## src/rtl/mips_pkg.sv

```systemverilog
// Shared types and helpers for the MIPS datapath.
// Holds the IF/ID bundle layout and the sign-extension helper.
package mips_pkg;

    localparam int WORD_W = 32;
    localparam logic [WORD_W-1:0] NOP_INSTR = 32'h0;

    typedef struct packed {
        logic [WORD_W-1:0] instr;
        logic [WORD_W-1:0] pc_plus1;
        logic              valid;
    } if_id_t;

    function automatic logic [WORD_W-1:0] sext16to32(input logic [15:0] v);
        return {{16{v[15]}}, v};
    endfunction

endpackage

```

## src/rtl/fetch_pc_unit_if.sv

```systemverilog
// Fetch-side bus: redirect controls, imem data and IF/ID outputs.
// slave = fetch unit, master = hazard/ID/imem side.
interface fetch_pc_unit_if;
    import mips_pkg::*;

    logic              stall;
    logic              branch_taken;
    logic [15:0]       branch_offset;
    logic              jump;
    logic [25:0]       jump_target;
    logic [WORD_W-1:0] instruction_in;
    logic [WORD_W-1:0] program_counter;
    logic [WORD_W-1:0] ifid_instruction;
    logic [WORD_W-1:0] ifid_pc_plus1;
    logic              ifid_valid;
    logic              done;

    modport slave (
        input  stall, branch_taken, branch_offset,
        input  jump, jump_target, instruction_in,
        output program_counter, ifid_instruction,
        output ifid_pc_plus1, ifid_valid, done
    );

    modport master (
        output stall, branch_taken, branch_offset,
        output jump, jump_target, instruction_in,
        input  program_counter, ifid_instruction,
        input  ifid_pc_plus1, ifid_valid, done
    );

endinterface

```

## src/rtl/fetch_pc_unit_next_pc.sv

```systemverilog
// Next-PC priority mux: jump > branch > stall > advance.
// Redirects only count when IF/ID holds a real instruction.
module next_pc_select
    import mips_pkg::*;
#(
    parameter logic [WORD_W-1:0] INSTR_COUNT = 32'd3
) (
    input  logic [WORD_W-1:0] pc_i,
    input  logic [WORD_W-1:0] ifid_pc_plus1_i,
    input  logic              ifid_valid_i,
    input  logic              stall_i,
    input  logic              branch_taken_i,
    input  logic [15:0]       branch_offset_i,
    input  logic              jump_i,
    input  logic [25:0]       jump_target_i,
    output logic [WORD_W-1:0] pc_d_o,
    output logic              pc_load_o,
    output logic              flush_o,
    output logic              load_ifid_o
);

    logic do_jump;
    logic do_branch;
    logic in_range;

    assign do_jump   = jump_i & ifid_valid_i;
    assign do_branch = branch_taken_i & ifid_valid_i;
    assign in_range  = pc_i < INSTR_COUNT;

    // Select the single action for this cycle in priority order.
    always_comb begin
        pc_d_o      = pc_i;
        pc_load_o   = 1'b0;
        flush_o     = 1'b0;
        load_ifid_o = 1'b0;
        priority case (1'b1)
            do_jump: begin
                pc_d_o    = {ifid_pc_plus1_i[31:26], jump_target_i};
                pc_load_o = 1'b1;
                flush_o   = 1'b1;
            end
            do_branch: begin
                pc_d_o    = ifid_pc_plus1_i + sext16to32(branch_offset_i);
                pc_load_o = 1'b1;
                flush_o   = 1'b1;
            end
            stall_i: begin
                pc_d_o = pc_i;
            end
            in_range: begin
                pc_d_o      = pc_i + 32'd1;
                pc_load_o   = 1'b1;
                load_ifid_o = 1'b1;
            end
            default: begin
                flush_o = 1'b1;
            end
        endcase
    end

endmodule

```

## src/rtl/fetch_pc_unit.sv

```systemverilog
// PC register and IF/ID pipeline register of the MIPS fetch stage.
// Next-state selection lives in next_pc_select.
module fetch_pc_unit
    import mips_pkg::*;
#(
    parameter logic [WORD_W-1:0] RESET_PC    = 32'd0,
    parameter logic [WORD_W-1:0] INSTR_COUNT = 32'd3
) (
    input  logic          clk,
    input  logic          reset,
    fetch_pc_unit_if.slave bus
);

    logic [WORD_W-1:0] pc_q;
    logic [WORD_W-1:0] pc_d;
    if_id_t            ifid_q;
    logic              done_q;
    logic              pc_load;
    logic              flush;
    logic              load_ifid;

    next_pc_select #(
        .INSTR_COUNT(INSTR_COUNT)
    ) u_next_pc (
        .pc_i            (pc_q),
        .ifid_pc_plus1_i (ifid_q.pc_plus1),
        .ifid_valid_i    (ifid_q.valid),
        .stall_i         (bus.stall),
        .branch_taken_i  (bus.branch_taken),
        .branch_offset_i (bus.branch_offset),
        .jump_i          (bus.jump),
        .jump_target_i   (bus.jump_target),
        .pc_d_o          (pc_d),
        .pc_load_o       (pc_load),
        .flush_o         (flush),
        .load_ifid_o     (load_ifid)
    );

    // PC and done flag; done tracks every PC load.
    always_ff @(posedge clk) begin
        if (reset) begin
            pc_q   <= RESET_PC;
            done_q <= RESET_PC >= INSTR_COUNT;
        end else if (pc_load) begin
            pc_q   <= pc_d;
            done_q <= pc_d >= INSTR_COUNT;
        end
    end

    // IF/ID register: flush to NOP, capture fetch, or hold.
    always_ff @(posedge clk) begin
        if (reset) begin
            ifid_q <= '{instr: NOP_INSTR, pc_plus1: '0, valid: 1'b0};
        end else if (flush) begin
            ifid_q <= '{instr: NOP_INSTR, pc_plus1: '0, valid: 1'b0};
        end else if (load_ifid) begin
            ifid_q <= '{instr: bus.instruction_in, pc_plus1: pc_d, valid: 1'b1};
        end
    end

    assign bus.program_counter  = pc_q;
    assign bus.ifid_instruction = ifid_q.instr;
    assign bus.ifid_pc_plus1    = ifid_q.pc_plus1;
    assign bus.ifid_valid       = ifid_q.valid;
    assign bus.done             = done_q;

endmodule

```

## src/flat_wrapper.sv

```systemverilog
// flat-port wrapper written by rule: the top's interface ports become plain ports
module fetch_pc_unit_flat import mips_pkg::*;
#(
    parameter logic [WORD_W-1:0] RESET_PC    = 32'd0,
    parameter logic [WORD_W-1:0] INSTR_COUNT = 32'd3
)
  (clk, reset, bus_stall, bus_branch_taken, bus_branch_offset, bus_jump, bus_jump_target, bus_instruction_in, bus_program_counter, bus_ifid_instruction, bus_ifid_pc_plus1, bus_ifid_valid, bus_done);
  fetch_pc_unit_if bus_i ();
  input  logic clk;
  input  logic reset;
  input wire logic [$bits(bus_i.stall)-1:0] bus_stall;
  input wire logic [$bits(bus_i.branch_taken)-1:0] bus_branch_taken;
  input wire logic [$bits(bus_i.branch_offset)-1:0] bus_branch_offset;
  input wire logic [$bits(bus_i.jump)-1:0] bus_jump;
  input wire logic [$bits(bus_i.jump_target)-1:0] bus_jump_target;
  input wire logic [$bits(bus_i.instruction_in)-1:0] bus_instruction_in;
  output wire logic [$bits(bus_i.program_counter)-1:0] bus_program_counter;
  output wire logic [$bits(bus_i.ifid_instruction)-1:0] bus_ifid_instruction;
  output wire logic [$bits(bus_i.ifid_pc_plus1)-1:0] bus_ifid_pc_plus1;
  output wire logic [$bits(bus_i.ifid_valid)-1:0] bus_ifid_valid;
  output wire logic [$bits(bus_i.done)-1:0] bus_done;
  assign bus_i.stall = bus_stall;
  assign bus_i.branch_taken = bus_branch_taken;
  assign bus_i.branch_offset = bus_branch_offset;
  assign bus_i.jump = bus_jump;
  assign bus_i.jump_target = bus_jump_target;
  assign bus_i.instruction_in = bus_instruction_in;
  assign bus_program_counter = bus_i.program_counter;
  assign bus_ifid_instruction = bus_i.ifid_instruction;
  assign bus_ifid_pc_plus1 = bus_i.ifid_pc_plus1;
  assign bus_ifid_valid = bus_i.ifid_valid;
  assign bus_done = bus_i.done;
  fetch_pc_unit #(.RESET_PC(RESET_PC), .INSTR_COUNT(INSTR_COUNT)) u_core (.clk(clk), .reset(reset), .bus(bus_i));
endmodule
```

## config.mk

```make
export PLATFORM = ihp-sg13g2
export DESIGN_NAME = fetch_pc_unit_flat
export DESIGN_NICKNAME = d
export VERILOG_FILES = /design/src/rtl/mips_pkg.sv /design/src/rtl/fetch_pc_unit_if.sv /design/src/rtl/fetch_pc_unit_next_pc.sv /design/src/rtl/fetch_pc_unit.sv /design/src/flat_wrapper.sv
export SDC_FILE = /design/constraint.sdc
export NUM_CORES = 1
export LEC_CHECK = 0
export ABC_AREA = 1
export BUFFER_PORTS_ARGS = -buffer_cell sg13g2_buf_2
export CORE_UTILIZATION = 46
export CTS_BUF_LIST = sg13g2_buf_4
export DETAILED_ROUTE_END_ITERATION = 16
export PLACE_DENSITY = 0.83
export SYNTH_ARGS = -nofsm -noshare
export SYNTH_HDL_FRONTEND = slang
export SYNTH_SLANG_ARGS = --single-unit
```

## constraint.sdc

```tcl
create_clock -name clk -period 3.3 [get_ports clk]
set_input_delay 0.66 -clock clk [delete_from_list [all_inputs] [get_ports clk]]
set_output_delay 0.66 -clock clk [all_outputs]
set_load 0.005 [all_outputs]
```

; After elaboration in Yosys (flattened, before gate mapping)
; Index checks and enable logic that the tools add are counted.
[totals]
regBits = 98
in_bits = 79
output_inout_bits = 98
wordCells = 26
[classes]
add_sub_neg = 2
magnitude_cmp = 2
muxes = 14
bitwise_logic = 2
n_reduce_logical = 1
[op_table]
columns = cell, n
row1 = $mux 32, 4
row2 = $add 32x1->32 const B, 1
row3 = $add 32x32->32, 1
row4 = $ge 32x2->1 const B, 1
row5 = $lt 32x2->1 const B, 1
row6 = $mux 1, 10
row7 = $and 1x1->1, 2
row8 = $reduce_or 2->1, 1

; Logic depth before layout (Yosys ltp)
; Gate-level depths: netlist of run 1.
[logic_depth]
word_depth = 6
ltp_mapped = 33
depth_no_buf = 33

; Hierarchy
; From an unflattened synthesis of run 1, not the netlist that was laid out.
[unflattened]
hier_cells = 795
hier_area_um2 = 10959.7
[modules_own_cells]
columns = module, n_inst, cells_per_inst, area_each_um2, seq_area_each_um2
row1 = fetch_pc_unit, 1, 425, 7602.3, 4800.9
row2 = next_pc_select, 1, 370, 3357.4, 0.0

; Least setup slack after synthesis of run 1
; Ideal clock, no wire load.
[synth_path]
path_type = input-to-reg
startpoint = in bus_branch_offset[0]
endpoint = reg u_core.done_q, in the netlist u_core.bus.done
setup_ps = 123
t_arrival_ps = 2661
required_time_ps = 3177
setup_slack_ps = 516
path_stages = 30
n_path_buf = 0
cell_sequence = nand2_2 > o21ai_1 > nand2_2 > nand2_2 > nand2_2 > nand2_2 > nand3_1 > nand2_2 > nand2_2 > nand2_2 > nand3_1 > nand2_2 > nand3_1 > nand2_2 > and2_2 > nand3_1 > nand2_2 > nand2_2 > nand2_2 > nand2_2 > nand2_2 > xnor2_1 > a21oi_1 > nand2_1 > nor2_1 > nand3_1 > nor3_2 > nand2_2 > nor2_2 > a21oi_2
[synth_via]
elab_chain_len = 4
[synth_rtl]
columns = element, line
row1 = from (decl), flat_wrapper.sv:13  ; input wire logic [$bits(bus_i.branch_offset)-1:0] bus_branch_offset;
row2 = $add 32x32->32, fetch_pc_unit_next_pc.sv:43  ; pc_d_o = ifid_pc_plus1_i + sext16to32(branch_offset_i);
row3 = $mux 32 (2 in series), fetch_pc_unit_next_pc.sv:36  ; priority case (1'b1)
row4 = $ge 32x2->1, fetch_pc_unit.sv:46  ; done_q <= pc_d >= INSTR_COUNT;
row5 = to (signal assigned), fetch_pc_unit.sv:43  ; done_q <= RESET_PC >= INSTR_COUNT;
row6 = to (signal assigned), fetch_pc_unit.sv:46
row7 = to (decl), fetch_pc_unit.sv:17  ; logic done_q;
; No other way between the ends.
; A chain may end at the register's enable or synchronous reset.

; Final worst setup path of run 1
; Ends and elaborated chain as after synthesis.

==> PnR_summary.wiki, run 1 <==
{| class="wikitable"
! Metric !! Value
|-
| Warning count from the yosys run || 1
|-
| Count of inserted tapcells || 0
|-
| Critical-path maximum fanout || 4
|-
| Most common cell after layout, fill and taps aside || buf_2
|-
| Sequential area share after synthesis || 47.2%
|-
| Antenna violations before repair || 0
|-
| CTS tree || done
|-
| Final GP Congestion || 0.584
|-
| Most used flip-flop cell after synthesis || dfrbpq_1
|-
| Total via count after detailed routing || 5500
|-
| Standard-cell row count || 38
|-
| Violations in the final reports || max-fanout violations
|-
| Core ar. || between 0.02 and 0.025 mm²
|-
| DP Worst Slack || approximately 0.14 ns
|-
| Flops & latches, synth || 98
|-
| Period minus WS final || 2.87 ns
|-
| H-tree levels || 4
|-
| Die area || 0.0338 mm²
|-
| Wire length of the first global-routing pass || about 36 mm
|-
| Ant. Diodes || 0
|-
| Setup repair after global routing missed its margin || no
|-
| Gate Count Post-Synth || 711
|-
| Overall routing resource usage || a little under a tenth
|-
| Share of final-layout standard cells stronger than drive strength 1 || between 20% and 30%
|-
| Worst setup EP type || flop
|-
| Sinks on Clock Net || between 90 and 100
|-
| Sum of routed wire length over all layers || approximately 23 mm
|-
| Num CTS Buffers || 17
|-
| Commonest non-fill, non-tap cells in the layout || buf_2, inv_1, dfrbpq_1, tiehi, nand2_1
|-
| Grt total ovfl || 0
|-
| Die span in y || approximately 180 µm
|-
| Core utilization of the finished layout || 60.5%
|-
| Largest buffer count on any clock path || 2
|-
| Initial core utilization || 47.8%
|-
| Power Total || roughly 2.6 mW
|-
| Slew at the pin closest to its max-slew limit || around 0.52 ns
|-
| DPL Wire Length || slightly below 20 mm
|-
| Leakage component of the power || slightly below 600 nW
|-
| Number of search-and-repair iterations in the first detailed-routing pass || 5
|-
| Setup Viol. Count Final || 0
|-
| Pin count of the biggest net entering global routing || 17
|-
| Max stage delay on crit path || around 0.19 ns
|-
| Final hold violation count || 0
|-
| Final std cell area, no fill || between 0.01 and 0.015 mm²
|-
| Number of buffers added for setup after CTS || 0
|-
| Max IR drop VDD || approximately 1.5 mV
|-
| Cells after DPL || between 900 and 1000
|-
| Number of nets in the final layout || 1097
|-
| Worst Clk Skew || 0.0139 ns
|-
| Distinct cell type count after synthesis || 30
|-
| DRC violation count after routing || 0
|-
| Maximum clock frequency || around 350 MHz
|-
| Number of maximum-capacitance constraint violations || 0
|-
| Run status || finished with violations
|-
| Area growth, synth to finish || 26.7%
|-
| Most frequent cell on the critical path || nand2_2
|-
| Number of cells in the finished layout apart from fillers || 1030
|-
| Total power per unit cell area || 205 mW/mm²
|-
| Type of the worst setup path || input port to flop
|-
| Type of the worst min-delay path || flop to flop
|-
| Pins over their fanout limit || 1
|-
| Instance area after placement || around 0.013 mm²
|-
| WP data required || approximately 3.5 ns
|-
| Worst hold margin || 0.317 ns
|-
| Syn Area/Cell || 14.3 µm²
|-
| Final critical-path share of the clock period || 86.9%
|-
| Total of hold buffers inserted after clock tree synthesis || 0
|-
| DRC marker count from the first detailed-route iteration || between 200 and 250
|-
| Launching element type of the critical path || input port
|-
| Worst EP arrival || 3.05 ns
|-
| Slowest-stage cell, CP || o21ai_1
|-
| Clk pin slew, worst setup/hold paths || ~0.050 ns
|-
| Wirelength per Cell || 22.4 µm
|-
| Filler Cell Count || 1200
|-
| Clock Tree Root || buf_4
|-
| Worst path setup slack after routing || around 0.43 ns
|-
| Post-Synthesis Cell Area || about 0.01 mm²
|-
| Setup_tns || 0 ns
|-
| Number of input and output port buffers inserted || ~180
|-
| Worst-Skew Late Latency || roughly 0.3 ns
|-
| Final-report max-slew violation count || 0
|-
| Via-per-instance ratio || approximately 5.3
|-
| DRT antenna net count || 0
|-
| Vias in the first global route || roughly 5700
|-
| Number of gates resized after cts || 0
|-
| Worst max-slew margin expressed relative to the limit || between 70 and 80%
|-
| Die Width || around 180 µm
|-
| Top Ports || between 150 and 200
|}
==> report_power, final <==
part	switching [mW]	total, mW	internal, mW
sequential	0.0340	1.74	1.71
combinational	0.263	0.429	0.166
clock	0.274	0.476	0.201
total	0.572	2.65	2.07
==> final timing paths <==
check / startpoint / slack, ns / end / depth (start not counted)
worst max register to register: u_core.bus.ifid_pc_plus1[0]$_SDFFE_PP0P_ / 0.59 / u_core.bus.done$_SDFFE_PP0P_ / 30
worst min-delay path: u_core.bus.ifid_pc_plus1[14]$_SDFFE_PP0P_ / 0.32 / u_core.bus.ifid_pc_plus1[14]$_SDFFE_PP0P_ / 1
worst min register to register: u_core.bus.ifid_pc_plus1[14]$_SDFFE_PP0P_ / 0.32 / u_core.bus.ifid_pc_plus1[14]$_SDFFE_PP0P_ / 1
worst max-delay path: bus_branch_offset[0] / 0.43 / u_core.bus.done$_SDFFE_PP0P_ / 31
==> logic make-up (layout without fill, tap and decap cells) <==
logic type      after synthesis  after routing  synth area share, %
xor+xnor                     28             28                 3.99
simple gates                292            292                 25.5
other cells                   1             98               0.0713
compound gates              172            172                 16.1
buf+inv                     120            342                 7.13
flops                        98             98                 47.2
==> cells in the mapped netlist, types with 21 or more instances <==
cell type  instances  share of area, %
nand3_1           33               2.9
inv_1             89               4.8
and3_1            21               2.6
o21ai_1           68               6.1
a21oi_1           70               6.2
nor2_1            64               4.6
xor2_1            21               3.0
nand2_2           31               3.3
dfrbpq_1          98                47
buf_1             28               2.0
nand2_1           76               5.4
a22oi_1           28               3.0
==> critical path, delay by kind of cell <==
kind | cells | cell delay (ns)
and+or+nand+nor | 28 | 2.07
AOI/OAI and AO/OA | 2 | 0.25
buffers and inverters | 1 | 0.07
==> routing by layer <==
layer / up-vias / track usage (%) / wire [µm]
Metal1: 2960 / - / -
Metal2: 2426 / 22.0 / 11700
Metal3: 114 / 15.1 / 10600
Metal4: 0 / 0.385 / 749
Metal5: - / 0 / 0
==> state kept, by name, summed over array words and instances, names as in the netlist <==
signal,cells
u_core.bus.ifid_pc_plus1,32
u_core.bus.done,1
u_core.bus.ifid_instruction,32
u_core.bus.ifid_valid,1
u_core.bus.program_counter,32
==> final cells by class <==
type                       count  area (µm²)  share of cell area (%)
clock buffer                  17         247                    1.91
clock inverter                14        76.2                   0.591
inverter                      89         484                    3.76
multi-input combinational    492        4640                    36.0
sequential                    98        4800                    37.2
tie                           98         711                    5.52
timing repair buffer         222        1930                    15.0
Note: power is estimated with default switching activity, not from simulation.
==> run 2, diff against run 1 <==
Settings changed: CORE_MARGIN set to 20, CORE_UTILIZATION 46 to 55, PLACE_DENSITY 0.83 to 0.95.
==> PnR_summary.wiki, run 2 (synthesis results as in run 1) <==
{| class="wikitable"
! Metric !! Value
|-
| Run status || finished with violations
|-
| Violations in the final reports || max-fanout violations
|-
| Commonest non-fill, non-tap cells in the layout || buf_2, inv_1, dfrbpq_1, tiehi, nand2_1
|-
| Worst max-slew margin expressed relative to the limit || between 80% and 90%
|-
| Slew at the pin closest to its max-slew limit || 0.332 ns
|-
| Die span in y || about 180 µm
|-
| Number of search-and-repair iterations in the first detailed-routing pass || 4
|-
| Total power per unit cell area || around 200 mW/mm²
|-
| Worst setup EP type || flop
|-
| Number of nets in the final layout || 1094
|-
| Number of buffers added for setup after CTS || 0
|-
| WP data required || about 3.5 ns
|-
| Share of final-layout standard cells stronger than drive strength 1 || between 20% and 30%
|-
| Clk pin slew, worst setup/hold paths || around 0.05 ns
|-
| Number of input and output port buffers inserted || roughly 180
|-
| Die area || approximately 0.031 mm²
|-
| DR WL Metal4 || 931 µm
|-
| Setup repair after global routing missed its margin || no
|-
| Number of gates resized after cts || 0
|-
| Type of the worst setup path || input port to flop
|-
| Worst Clk Skew || 0.0134 ns
|-
| Largest buffer count on any clock path || 2
|-
| Power Total || between 2 and 3 mW
|-
| Wirelength per Cell || between 20 and 25 µm
|-
| Maximum clock frequency || around 350 MHz
|-
| Core ar. || around 0.018 mm²
|-
| DPL Wire Length || roughly 20 mm
|-
| Endpoint of the most critical setup path || u_core.bus.done$_SDFFE_PP0P_
|-
| Overall routing resource usage || 9.98%
|-
| Ant. Diodes || 0
|-
| CTS tree || done
|-
| Slowest-stage cell, CP || o21ai_1
|-
| Die Width || about 180 µm
|-
| Standard-cell row count || 35
|-
| H-tree levels || 4
|-
| Area growth, synth to finish || 26.5%
|-
| Sinks on Clock Net || just under 100
|-
| Most frequent cell on the critical path || nand2_2
|-
| Clock Tree Root || buf_4
|-
| DRT antenna net count || 0
|-
| Final hold violation count || 0
|-
| Number of maximum-capacitance constraint violations || 0
|-
| Setup_tns || 0 ns
|-
| Final GP Congestion || between 0.6 and 0.7
|-
| Final critical-path share of the clock period || approximately 90%
|-
| Worst EP arrival || 3.06 ns
|-
| Grt total ovfl || 0
|-
| Setup slack, reg-to-reg || 0.59 ns
|-
| Worst hold margin || ~0.31 ns
|-
| Num CTS Buffers || 17
|-
| Routed Metal2 length || 12.0 mm
|-
| Metal3 wire length || 10.3 mm
|-
| Final-report max-slew violation count || 0
|-
| Pins over their fanout limit || 1
|-
| Type of the worst min-delay path || flop to flop
|-
| Initial core utilization || 56.6%
|-
| Antenna violations before repair || 0
|-
| Count of inserted tapcells || 0
|-
| CP Launch Point || bus_branch_offset[0]
|-
| Worst-Skew Late Latency || a little under 0.3 ns
|-
| Critical-path maximum fanout || 4
|-
| Top Ports || roughly 180
|-
| DP Worst Slack || 0.154 ns
|-
| Period minus WS final || ~2.9 ns
|-
| Launching element type of the critical path || input port
|-
| DRC marker count from the first detailed-route iteration || 280
|-
| Leakage component of the power || between 300 and 400 nW
|-
| Worst path setup slack after routing || approximately 0.4 ns
|-
| Endpoint of the lowest-slack register-to-register path || u_core.bus.done$_SDFFE_PP0P_
|-
| Vias in the first global route || ~5500
|-
| Worst reg-to-reg path cell count || 29
|-
| Total of hold buffers inserted after clock tree synthesis || 0
|-
| Sum of routed wire length over all layers || about 23 mm
|-
| Wire length of the first global-routing pass || roughly 36 mm
|-
| Setup Viol. Count Final || 0
|-
| Cells after DPL || around 1000
|-
| Most common cell after layout, fill and taps aside || buf_2
|-
| Via-per-instance ratio || 5.40
|-
| Number of cells in the finished layout apart from fillers || between 1000 and 1500
|-
| Total via count after detailed routing || 5545
|-
| Worst r2r src || u_core.bus.ifid_pc_plus1[0]$_SDFFE_PP0P_
|-
| Pin count of the biggest net entering global routing || 17
|-
| Max stage delay on crit path || approximately 0.17 ns
|-
| Max IR drop VDD || about 2.6 mV
|-
| DRC violation count after routing || 0
|}
==> run 2: per-layer routing <==
metal	vias up	track usage, %	share of wire, %
Metal5	-	0	0.099
Metal4	2	0.249	4.0
Metal3	156	16.0	44
Metal2	2439	24.8	52
Metal1	2948	-	-
==> run 2: area by class of cell <==
cell class	instances	area, µm²
timing repair buffer	219	1910
inverter	89	484
tie	98	711
clock inverter	14	76.2
sequential	98	4800
multi-input combinational	492	4640
clock buffer	17	247
fill	852	5100
==> run 2: through the flow <==
stage                     util, %  cell area [µm²]
after detailed placement     69.8            12600
after floorplan                 -            10900
after CTS                    71.6            12900
after global routing         71.6            12900
final                        71.6            12900
after global placement       69.8            12600
==> run 2: worst min path at each step <==
stage | start | endpoint | cells past startpoint
final | u_core.bus.ifid_pc_plus1[11]$_SDFFE_PP0P_ | u_core.bus.ifid_pc_plus1[11]$_SDFFE_PP0P_ | 2
after floorplan | u_core.bus.ifid_pc_plus1[15]$_SDFFE_PP0P_ | u_core.bus.ifid_pc_plus1[15]$_SDFFE_PP0P_ | 2
after detailed placement | u_core.bus.ifid_pc_plus1[11]$_SDFFE_PP0P_ | u_core.bus.ifid_pc_plus1[11]$_SDFFE_PP0P_ | 2
after global placement | u_core.bus.ifid_pc_plus1[15]$_SDFFE_PP0P_ | u_core.bus.ifid_pc_plus1[15]$_SDFFE_PP0P_ | 2
after global routing | u_core.bus.ifid_pc_plus1[11]$_SDFFE_PP0P_ | u_core.bus.ifid_pc_plus1[11]$_SDFFE_PP0P_ | 2
after CTS | u_core.bus.ifid_pc_plus1[11]$_SDFFE_PP0P_ | u_core.bus.ifid_pc_plus1[11]$_SDFFE_PP0P_ | 2
==> run 2: critical path: cells and delay by family <==
family | cells | cell delay [ns]
AOI/OAI and AO/OA | 4 | 0.39
buffers and inverters | 1 | 0.07
and+or+nand+nor | 25 | 1.94
==> run 2: report_power, final <==
part / switching, mW / internal, mW
Sequential: 0.0354 / 1.71
Combinational: 0.262 / 0.164
Clock: 0.266 / 0.201
==> run 3, diff against run 2 <==
Settings changed: PLACE_DENSITY 0.95 to 0.82.
==> PnR_summary.wiki, run 3 (synthesis results as in run 1) <==
{| class="wikitable"
! Metric !! Value
|-
| Core ar. || 0.0180 mm²
|-
| Share of total power in combinational logic || roughly 16%
|-
| Sum of routed wire length over all layers || between 20 and 25 mm
|-
| Sinks on Clock Net || between 90 and 100
|-
| Routed Metal2 length || 11.2 mm
|-
| Total via count after detailed routing || about 5400
|-
| Worst max-slew margin expressed relative to the limit || 85.5%
|-
| Metal3 wire length || between 10 and 15 mm
|-
| Instance area after placement || approximately 0.013 mm²
|-
| Violations in the final reports || max-fanout violations
|-
| Die span in y || ~180 µm
|-
| Number of nets in the final layout || approximately 1100
|-
| Critical-path maximum fanout || 4
|-
| Leakage component of the power || around 380 nW
|-
| Initial core utilization || 56.6%
|-
| Max stage delay on crit path || approximately 0.17 ns
|-
| Worst hold margin || 0.311 ns
|-
| Most common cell after layout, fill and taps aside || buf_2
|-
| Worst r2r src || u_core.bus.program_counter[19]$_SDFFE_PP0P_
|-
| Period minus WS final || between 2 and 3 ns
|-
| Final hold violation count || 0
|-
| Die area || a little over 0.03 mm²
|-
| Grt total ovfl || 0
|-
| Worst-Skew Late Latency || around 0.29 ns
|-
| Setup repair after global routing missed its margin || no
|-
| Run status || finished with violations
|-
| Number of maximum-capacitance constraint violations || 0
|-
| DRC marker count from the first detailed-route iteration || between 200 and 300
|-
| DRC violation count after routing || 0
|-
| Clk pin slew, worst setup/hold paths || around 0.050 ns
|-
| Number of input and output port buffers inserted || approximately 180
|-
| Die Width || roughly 180 µm
|-
| Worst Clk Skew || 0.0104 ns
|-
| Number of search-and-repair iterations in the first detailed-routing pass || 4
|-
| Total of hold buffers inserted after clock tree synthesis || 0
|-
| Num CTS Buffers || 17
|-
| Switching part of the total power || 21.8%
|-
| Final-report max-slew violation count || 0
|-
| WP data required || 3.47 ns
|-
| Worst setup EP type || flop
|-
| Standard-cell row count || 35
|-
| H-tree levels || 4
|-
| Worst reg-to-reg path cell count || 26
|-
| Clock Tree Root || buf_4
|-
| Pin count of the biggest net entering global routing || 17
|-
| Area growth, synth to finish || 26.5%
|-
| CP Launch Point || bus_branch_offset[0]
|-
| Net Sw Power || 0.577 mW
|-
| Max IR drop VDD || 4.73 mV
|-
| Worst EP arrival || 3.03 ns
|-
| Slew at the pin closest to its max-slew limit || approximately 0.36 ns
|-
| DRT antenna net count || 0
|-
| Number of gates resized after cts || 0
|-
| Vias in the first global route || 5792
|-
| DR WL Metal4 || 522 µm
|-
| Worst path setup slack after routing || roughly 0.45 ns
|-
| Type of the worst setup path || input port to flop
|-
| Flop pwr share || about two thirds
|-
| Setup Viol. Count Final || 0
|-
| Antenna violations before repair || 0
|-
| Setup slack, reg-to-reg || around 0.6 ns
|-
| Final std cell area, no fill || around 0.013 mm²
|-
| Type of the worst min-delay path || flop to flop
|-
| Final GP Congestion || around 0.6
|-
| Internal power || approximately 2.1 mW
|-
| Slowest-stage cell, CP || o21ai_1
|-
| Share of final-layout standard cells stronger than drive strength 1 || around 23%
|-
| Wire length of the first global-routing pass || approximately 35 mm
|-
| Pins over their fanout limit || 1
|-
| Ant. Diodes || 0
|-
| DPL Wire Length || 19.2 mm
|-
| Launching element type of the critical path || input port
|-
| Endpoint of the most critical setup path || u_core.bus.done$_SDFFE_PP0P_
|-
| Commonest non-fill, non-tap cells in the layout || buf_2, inv_1, dfrbpq_1, tiehi, nand2_1
|-
| Final critical-path share of the clock period || 86.5%
|-
| Endpoint of the lowest-slack register-to-register path || u_core.bus.done$_SDFFE_PP0P_
|-
| Number of buffers added for setup after CTS || 0
|-
| Maximum clock frequency || approximately 350 MHz
|-
| Largest buffer count on any clock path || 2
|-
| Top Ports || approximately 180
|-
| Clock network fraction of design power || a little under a fifth
|-
| CTS tree || done
|-
| Setup_tns || 0 ns
|-
| Overall routing resource usage || 9.97%
|-
| Wirelength per Cell || between 20 and 25 µm
|-
| Total power per unit cell area || between 200 and 250 mW/mm²
|-
| Count of inserted tapcells || 0
|-
| Most frequent cell on the critical path || nand2_2
|-
| DP Worst Slack || 0.180 ns
|-
| Via-per-instance ratio || about 5.3
|}
run 3: final cells by class:
class                           count  area, µm²
Inverter                           89        484
Timing Repair Buffer              220       1920
Sequential cell                    98       4800
Tie cell                           98        711
Multi-Input combinational cell    492       4640
Fill cell                         921       5090
Clock buffer                       17        247
Clock inverter                     14       76.2
run 3: critical path: cells and delay by family:
kind	cells	cell delay, ns
AO/OA/AOI/OAI	4	0.38
buffers and inverters	1	0.07
AND/OR/NAND/NOR	25	1.92
run 3: power groups by stage:
stage	Combinational (mW)	Sequential [mW]	Clock, mW
2_1_floorplan	0.250	1.76	0
3_3_place_gp	0.419	1.76	0
3_5_place_dp	0.425	1.76	0
4_1_cts	0.426	1.74	0.495
5_1_grt	0.481	1.74	0.539
6_report	0.428	1.74	0.483
run 3: worst min path at each step:
stage / from / depth (start not counted) / slack, ns / to
2_1_floorplan: u_core.bus.ifid_pc_plus1[15]$_SDFFE_PP0P_ / 2 / 0.29 / u_core.bus.ifid_pc_plus1[15]$_SDFFE_PP0P_
3_3_place_gp: u_core.bus.ifid_pc_plus1[11]$_SDFFE_PP0P_ / 2 / 0.29 / u_core.bus.ifid_pc_plus1[11]$_SDFFE_PP0P_
3_5_place_dp: u_core.bus.ifid_pc_plus1[15]$_SDFFE_PP0P_ / 2 / 0.30 / u_core.bus.ifid_pc_plus1[15]$_SDFFE_PP0P_
4_1_cts: u_core.bus.ifid_pc_plus1[15]$_SDFFE_PP0P_ / 2 / 0.32 / u_core.bus.ifid_pc_plus1[15]$_SDFFE_PP0P_
5_1_grt: u_core.bus.ifid_pc_plus1[11]$_SDFFE_PP0P_ / 2 / 0.34 / u_core.bus.ifid_pc_plus1[11]$_SDFFE_PP0P_
6_report: u_core.bus.ifid_pc_plus1[5]$_SDFFE_PP0P_ / 1 / 0.31 / u_core.bus.ifid_pc_plus1[5]$_SDFFE_PP0P_
run 3: per-layer routing:
metal | GRT usage [%] | up-vias | share of wire [%]
Metal1 | - | 2942 | -
Metal2 | 23.0 | 2394 | 49
Metal3 | 17.3 | 71 | 48
Metal4 | 0.161 | 2 | 2.3
Metal5 | 0 | - | 0.079
run 3: metrics by stage:
step                power, mW  instances  util, %
finish                   2.65       1028     71.7
global route             2.76       1028     71.7
CTS                      2.66       1028     71.7
detailed placement       2.19        997     69.9
global placement         2.18        997     69.9
floorplan                2.01        808        -
